===== src/rtl/vga_pkg.sv =====
// Shared types and default 640x480@60 timing for the VGA scan path.
package vga_pkg;

    typedef enum logic [1:0] {
        IDLE,
        RUN,
        DRAIN
    } scan_state_t;

    localparam int DEF_WIDTH   = 800;
    localparam int DEF_HEIGHT  = 525;
    localparam int DEF_HACTIVE = 640;
    localparam int DEF_HFP     = 16;
    localparam int DEF_HSYNC   = 96;
    localparam int DEF_VACTIVE = 480;
    localparam int DEF_VFP     = 10;
    localparam int DEF_VSYNC   = 2;
    localparam int DEF_CLKDIV  = 4;

endpackage


===== src/rtl/vga_scan_ctrl_xy.sv =====
// X-Y raster position counter; wraps x at WIDTH-1 and y at HEIGHT-1.
module scan_xy_counter #(
    parameter int WIDTH  = 800,
    parameter int HEIGHT = 525,
    parameter int XW     = $clog2(WIDTH),
    parameter int YW     = $clog2(HEIGHT)
) (
    input  logic          clock,
    input  logic          reset,
    input  logic          en,
    output logic [XW-1:0] x,
    output logic [YW-1:0] y,
    output logic          last
);

    logic xlast;
    logic ylast;

    assign xlast = (x == XW'(WIDTH - 1));
    assign ylast = (y == YW'(HEIGHT - 1));
    assign last  = xlast && ylast;

    always_ff @(posedge clock) begin
        if (reset) begin
            x <= '0;
            y <= '0;
        end else if (en) begin
            if (xlast) begin
                x <= '0;
                y <= ylast ? '0 : y + YW'(1);
            end else begin
                x <= x + XW'(1);
            end
        end
    end

endmodule


===== src/rtl/vga_scan_ctrl.sv =====
// VGA scan sequencer: pixel-rate divider, frame-aligned run/stop FSM, sync decode.
module vga_scan_ctrl
    import vga_pkg::*;
#(
    parameter int WIDTH   = DEF_WIDTH,
    parameter int HEIGHT  = DEF_HEIGHT,
    parameter int HACTIVE = DEF_HACTIVE,
    parameter int HFP     = DEF_HFP,
    parameter int HSYNC   = DEF_HSYNC,
    parameter int VACTIVE = DEF_VACTIVE,
    parameter int VFP     = DEF_VFP,
    parameter int VSYNC   = DEF_VSYNC,
    parameter int CLKDIV  = DEF_CLKDIV
) (
    input  logic                      clock,
    input  logic                      reset,
    input  logic                      run,
    output logic                      pixel_en,
    output logic [$clog2(WIDTH)-1:0]  x,
    output logic [$clog2(HEIGHT)-1:0] y,
    output logic                      hsync,
    output logic                      vsync,
    output logic                      active,
    output logic                      frame_start,
    output logic                      line_start,
    output logic                      busy
);

    localparam int XW = $clog2(WIDTH);
    localparam int YW = $clog2(HEIGHT);
    localparam int CW = $clog2(WIDTH + 1);
    localparam int RW = $clog2(HEIGHT + 1);
    localparam int DW = (CLKDIV > 1) ? $clog2(CLKDIV) : 1;

    if (HACTIVE + HFP + HSYNC > WIDTH) begin : g_bad_h
        $error("vga_scan_ctrl: horizontal timing exceeds WIDTH");
    end
    if (VACTIVE + VFP + VSYNC > HEIGHT) begin : g_bad_v
        $error("vga_scan_ctrl: vertical timing exceeds HEIGHT");
    end
    if (CLKDIV < 1) begin : g_bad_div
        $error("vga_scan_ctrl: CLKDIV must be >= 1");
    end

    scan_state_t   state;
    scan_state_t   state_n;
    logic [DW-1:0] div;
    logic          last;
    logic [CW-1:0] xw;
    logic [RW-1:0] yw;

    assign busy     = (state != IDLE);
    assign pixel_en = busy && (div == DW'(CLKDIV - 1));

    always_ff @(posedge clock) begin
        if (reset) begin
            state <= IDLE;
        end else begin
            state <= state_n;
        end
    end

    always_ff @(posedge clock) begin
        if (reset || !busy || pixel_en) begin
            div <= '0;
        end else begin
            div <= div + DW'(1);
        end
    end

    // A pending run request always wins over the frame-end stop.
    always_comb begin
        state_n = state;
        unique case (state)
            IDLE:    if (run) state_n = RUN;
            RUN:     if (!run) state_n = DRAIN;
            DRAIN: begin
                if (run) state_n = RUN;
                else if (pixel_en && last) state_n = IDLE;
            end
            default: state_n = IDLE;
        endcase
    end

    scan_xy_counter #(
        .WIDTH  (WIDTH),
        .HEIGHT (HEIGHT),
        .XW     (XW),
        .YW     (YW)
    ) u_xy (
        .clock (clock),
        .reset (reset),
        .en    (pixel_en),
        .x     (x),
        .y     (y),
        .last  (last)
    );

    assign xw = CW'(x);
    assign yw = RW'(y);

    assign hsync = !(busy && xw >= CW'(HACTIVE + HFP)
                          && xw <  CW'(HACTIVE + HFP + HSYNC));
    assign vsync = !(busy && yw >= RW'(VACTIVE + VFP)
                          && yw <  RW'(VACTIVE + VFP + VSYNC));
    assign active      = busy && xw < CW'(HACTIVE) && yw < RW'(VACTIVE);
    assign line_start  = busy && (x == '0) && (div == '0);
    assign frame_start = line_start && (y == '0);

endmodule

===== config.mk =====
export PLATFORM = asap7
export DESIGN_NAME = vga_scan_ctrl
export DESIGN_NICKNAME = d
export VERILOG_FILES = /design/src/rtl/vga_pkg.sv /design/src/rtl/vga_scan_ctrl_xy.sv /design/src/rtl/vga_scan_ctrl.sv
export SDC_FILE = /design/constraint.sdc
export NUM_CORES = 1
export LEC_CHECK = 0
export BUFFER_PORTS_ARGS = -buffer_cell BUFx2_ASAP7_75t_R
export CELL_PAD_IN_SITES_DETAIL_PLACEMENT = 0
export CELL_PAD_IN_SITES_GLOBAL_PLACEMENT = 1
export CORE_MARGIN = 1.5
export CORE_UTILIZATION = 39
export CORNER = BC
export DETAILED_ROUTE_END_ITERATION = 10
export PLACE_DENSITY = 0.74
export SLEW_MARGIN = 20
export SYNTH_ARGS = -nofsm -noshare
export SYNTH_HDL_FRONTEND = slang
export SYNTH_SLANG_ARGS = --single-unit

===== constraint.sdc =====
# times in ps, capacitances in fF
create_clock -name clock -period 180 [get_ports clock]
set_input_delay 18 -clock clock [delete_from_list [all_inputs] [get_ports clock]]
set_output_delay 18 -clock clock [all_outputs]
set_load 1 [all_outputs]

==> flow_summary.toml <==
[drt]
wl_m2_um = 208
drtPass1Iterations = 2
wl_m4_um = 49
drt_iter0_drc = 30
wl_per_cell_um = 1.71
dr_wl_m3_um = 240
num_vias = 1873
avgViaCountPerCell = 6.31
wirelength_um = 508
final_antenna_net_count = 0
drc = 0

[clock_tree]
cts.sinks = 24
clockRootBuffer = "BUFx2"
cts.path.max_buffers = 2
cts_buffers = 3
clk_latency_ps = 38
cts_tree = "built"
htreeDepth = 1
clk_pin_slew_ps = 33

[min_path]
hp-class = "in2reg"
whs_path_depth = 4
hold_end = "u_xy.y[7]"
min_from = "reset"

[floorplan]
core_area_um2 = 53.9
start_util_pct = 39.8
rows = 27
io_pins = 30
die_area_um2 = 109
die_h_um = 10.4
fp.dieW_um = 10.4

[global_routing]
grt_pass1_wl_um = 817
track_usage_pct = 5.60
overflow = 0
grt_pass1_vias = 1793
grt_start_max_net_pins = 15

[logic_synthesis]
syn_avg_cell_area_um2 = 0.126
synth_comb_area_leader = "simple AND/OR/NAND/NOR gates"
synth-compound-area-share_pct = 16.9
ys_warn_count = 1
netlist_area_um2 = 21.5
syn_nets = 174
synthXorXnorAreaFrac_pct = 2.24
yosysUniqueCellTypes = 30
synthAdderAreaFrac_pct = 0
ys_ff_latch = 24
ys_seq_area_share_pct = 32.6
syn_inst = 171
synthSimpleGateAreaFrac_pct = 37.9

[placement]
dp_cells = 271
hpwl_um = 388
gp_congestion = 0.571
postPlaceCellArea_um2 = 26.6
port_buffers = 29

[critical_path]
crit_buf_inv = 2
crit_chain = "BUFx3 -> AND4x1 -> AND5x1 -> AND4x1 -> BUFx3"
reg2reg_from = "u_xy.x[9]"
critPathMaxStageDelay_ps = 45
endpoint_kind = "output pin"
path_class = "reg2out"
cp-start-kind = "flop"
regToRegEndpoint = "u_xy.y[8]"
cp_slowest_cell = "DFFHQNx1"
crit_required_ps = 162
crit_family = "simple AND/OR/NAND/NOR gates"
cp.arrival_ps = 187
reg2reg_depth = 6
r2r_slack_ps = -6
path_max_fanout = 2

[pwr]
p_clk_share_pct = 28.8
leakage_nw = 22.6
switchingPower_w = 0.0000802
combPwrFrac_pct = 8.5
powerDensity_nw_per_um2 = 11100
peakVddDrop_v = 0.00304
p_seq_share_pct = 62.7
p_total_w = 0.000324
p_int_w = 0.000243
swShare_pct = 24.8

[timing]
final-max-slew-violation-count = 0
hold_viol_final = 0
slew_headroom_pct = 81.5
rsz0062_at_grt = "yes"
fmax_ghz = 4.88
post-route-min-period_ps = 205
finalWorstSetupSlack_ps = -25.0
post-route-period-util_pct = 114
skew_ps = 3.84
worst_pin_slew_ps = 59.2
finalSetupViolCount = 11

[cells_and_area]
antenna_cells = 0
postLayoutCellArea_um2 = 29.1
utilization_pct = 54.0
nNetsFinal = 247
fillCellCount = 302
multi_input_comb_area_um2 = 12.5
seq_area_um2 = 7.00
instances_no_fill = 297
drive_gt1_share_pct = 51.4
area_growth_pct = 35.5

[outcome]
status = "complete, but fails checks"
violations = "negative setup slack"

[run]
maxCapViolCount = 0
-- power by group through the flow --
stage / logic, W / clock network [W] / registers, W
after global routing: 0.0000286 / 0.0000984 / 0.000203
final: 0.0000275 / 0.0000933 / 0.000203
after floorplan: 0.0000130 / 0 / 0.000211
after detailed placement: 0.0000221 / 0 / 0.000211
after global placement: 0.0000219 / 0 / 0.000211
after CTS: 0.0000254 / 0.0000936 / 0.000203
-- metal layers --
layer | vias up | track usage, % | part of all wire, %
M1 | 750 | - | -
M2 | 986 | 12.4 | 41
M3 | 123 | 11.2 | 47
M4 | 14 | 2.02 | 9.6
M5 | 0 | 1.37 | 2.0
M6 | 0 | 0 | 0
M7 | - | 0 | 0
-- flip-flops by register name (all words and copies together), names as in the netlist --
signal,count
u_xy.x,10
u_xy.y,10
div,2
state,2
-- what timing repair did --
item                                   4_1_cts  5_1_grt
hold buffers                                 2        1
setup endpoints to repair                    7       18
setup buffers                               13        5
gates cloned                                 1        1
pin swaps                                    5        8
endpoints found under the hold margin        2        1
resized for setup                            8        2
-- kinds of logic (layout without fill, tap and decap cells) --
family          Yosys count  count (layout)
simple gates             84              85
buf+inv                  36             107
compound gates           24              24
flops                    24              24
xor+xnor                  3               3
-- Yosys cell counts --
master	count	area (um^2)
DFFHQNx1	24	7.00
INVx1	24	1.05
AND3x1	18	1.57
OR2x2	10	0.875
OR3x1	9	0.787
AND4x1	7	0.714
NAND2x1	7	0.612
NOR2x1	7	0.612
OA211x2	6	0.700
OR4x1	6	0.612
OR5x1	5	0.583
AND2x2	4	0.350
AND5x1	4	0.467
AO31x2	4	0.933
BUFx3	4	0.350
BUFx6f	4	0.583
OAI21x1	4	0.467
AO21x1	3	0.262
INVx2	3	0.175
OA31x2	3	0.656
OR4x2	3	0.350
NOR3x1	2	0.321
OA21x2	2	0.204
XNOR2x2	2	0.321
AO211x2	1	0.233
AOI211x1	1	0.175
BUFx2	1	0.0729
NAND3x1	1	0.160
OR3x4	1	0.131
XOR2x2	1	0.160
-- worst max-delay path by stage --
stage | start | to | slack (ps) | depth (start not counted)
2_1_floorplan | state[0] | u_xy.y[2] | 2 | 5
6_report | u_xy.x[3] | frame_start | -25 | 5
3_5_place_dp | u_xy.x[3] | u_xy.y[8] | -4 | 5
4_1_cts | u_xy.x[9] | frame_start | -27 | 5
3_3_place_gp | u_xy.x[3] | u_xy.y[8] | -0.01 | 5
5_1_grt | u_xy.x[9] | frame_start | -31 | 5
-- per-stage QoR --
step                setup TNS, ps  setup slack [ps]  hold WS (ps)
detailed placement          -6.42             -3.64          29.0
finish                      -91.2             -25.0          10.4
CTS                         -91.0             -26.9         0.610
global route                 -159             -31.3          9.50
floorplan                       0              1.81          13.3
global placement         -0.00958          -0.00958          28.7
-- cell usage in the layout (no fill, tap or decap), types with 4 or more instances in the layout --
cell,instances
OR3x1,8
INVx2,4
AND5x1,4
AND4x1,7
BUFx6f,5
OR4x1,5
NOR2x1,6
BUFx3,41
AND2x2,4
OA211x2,6
AND3x1,18
AO31x2,4
DFFHQNx1,24
INVx1,23
OR5x1,5
BUFx2,33
NAND2x1,7
OAI21x1,4
OR2x2,10
OR4x2,4
-- worst register-to-register path: stages (launching register included) --
cell and delay (ps):
DFFHQNx1 43, BUFx3 16, BUFx3 13, NOR2x1 8
AND5x1 47, AND4x1 30, OA211x2 20
-- area by class of cell --
class                      count  area share (%)
inverter                      27            4.25
tap                           54            5.41
timing repair buffer          76            22.3
sequential                    24            24.0
clock inverter                 1           0.250
multi-input combinational    112            43.0
clock buffer                   3           0.751
(Power assumes the default switching activity.)
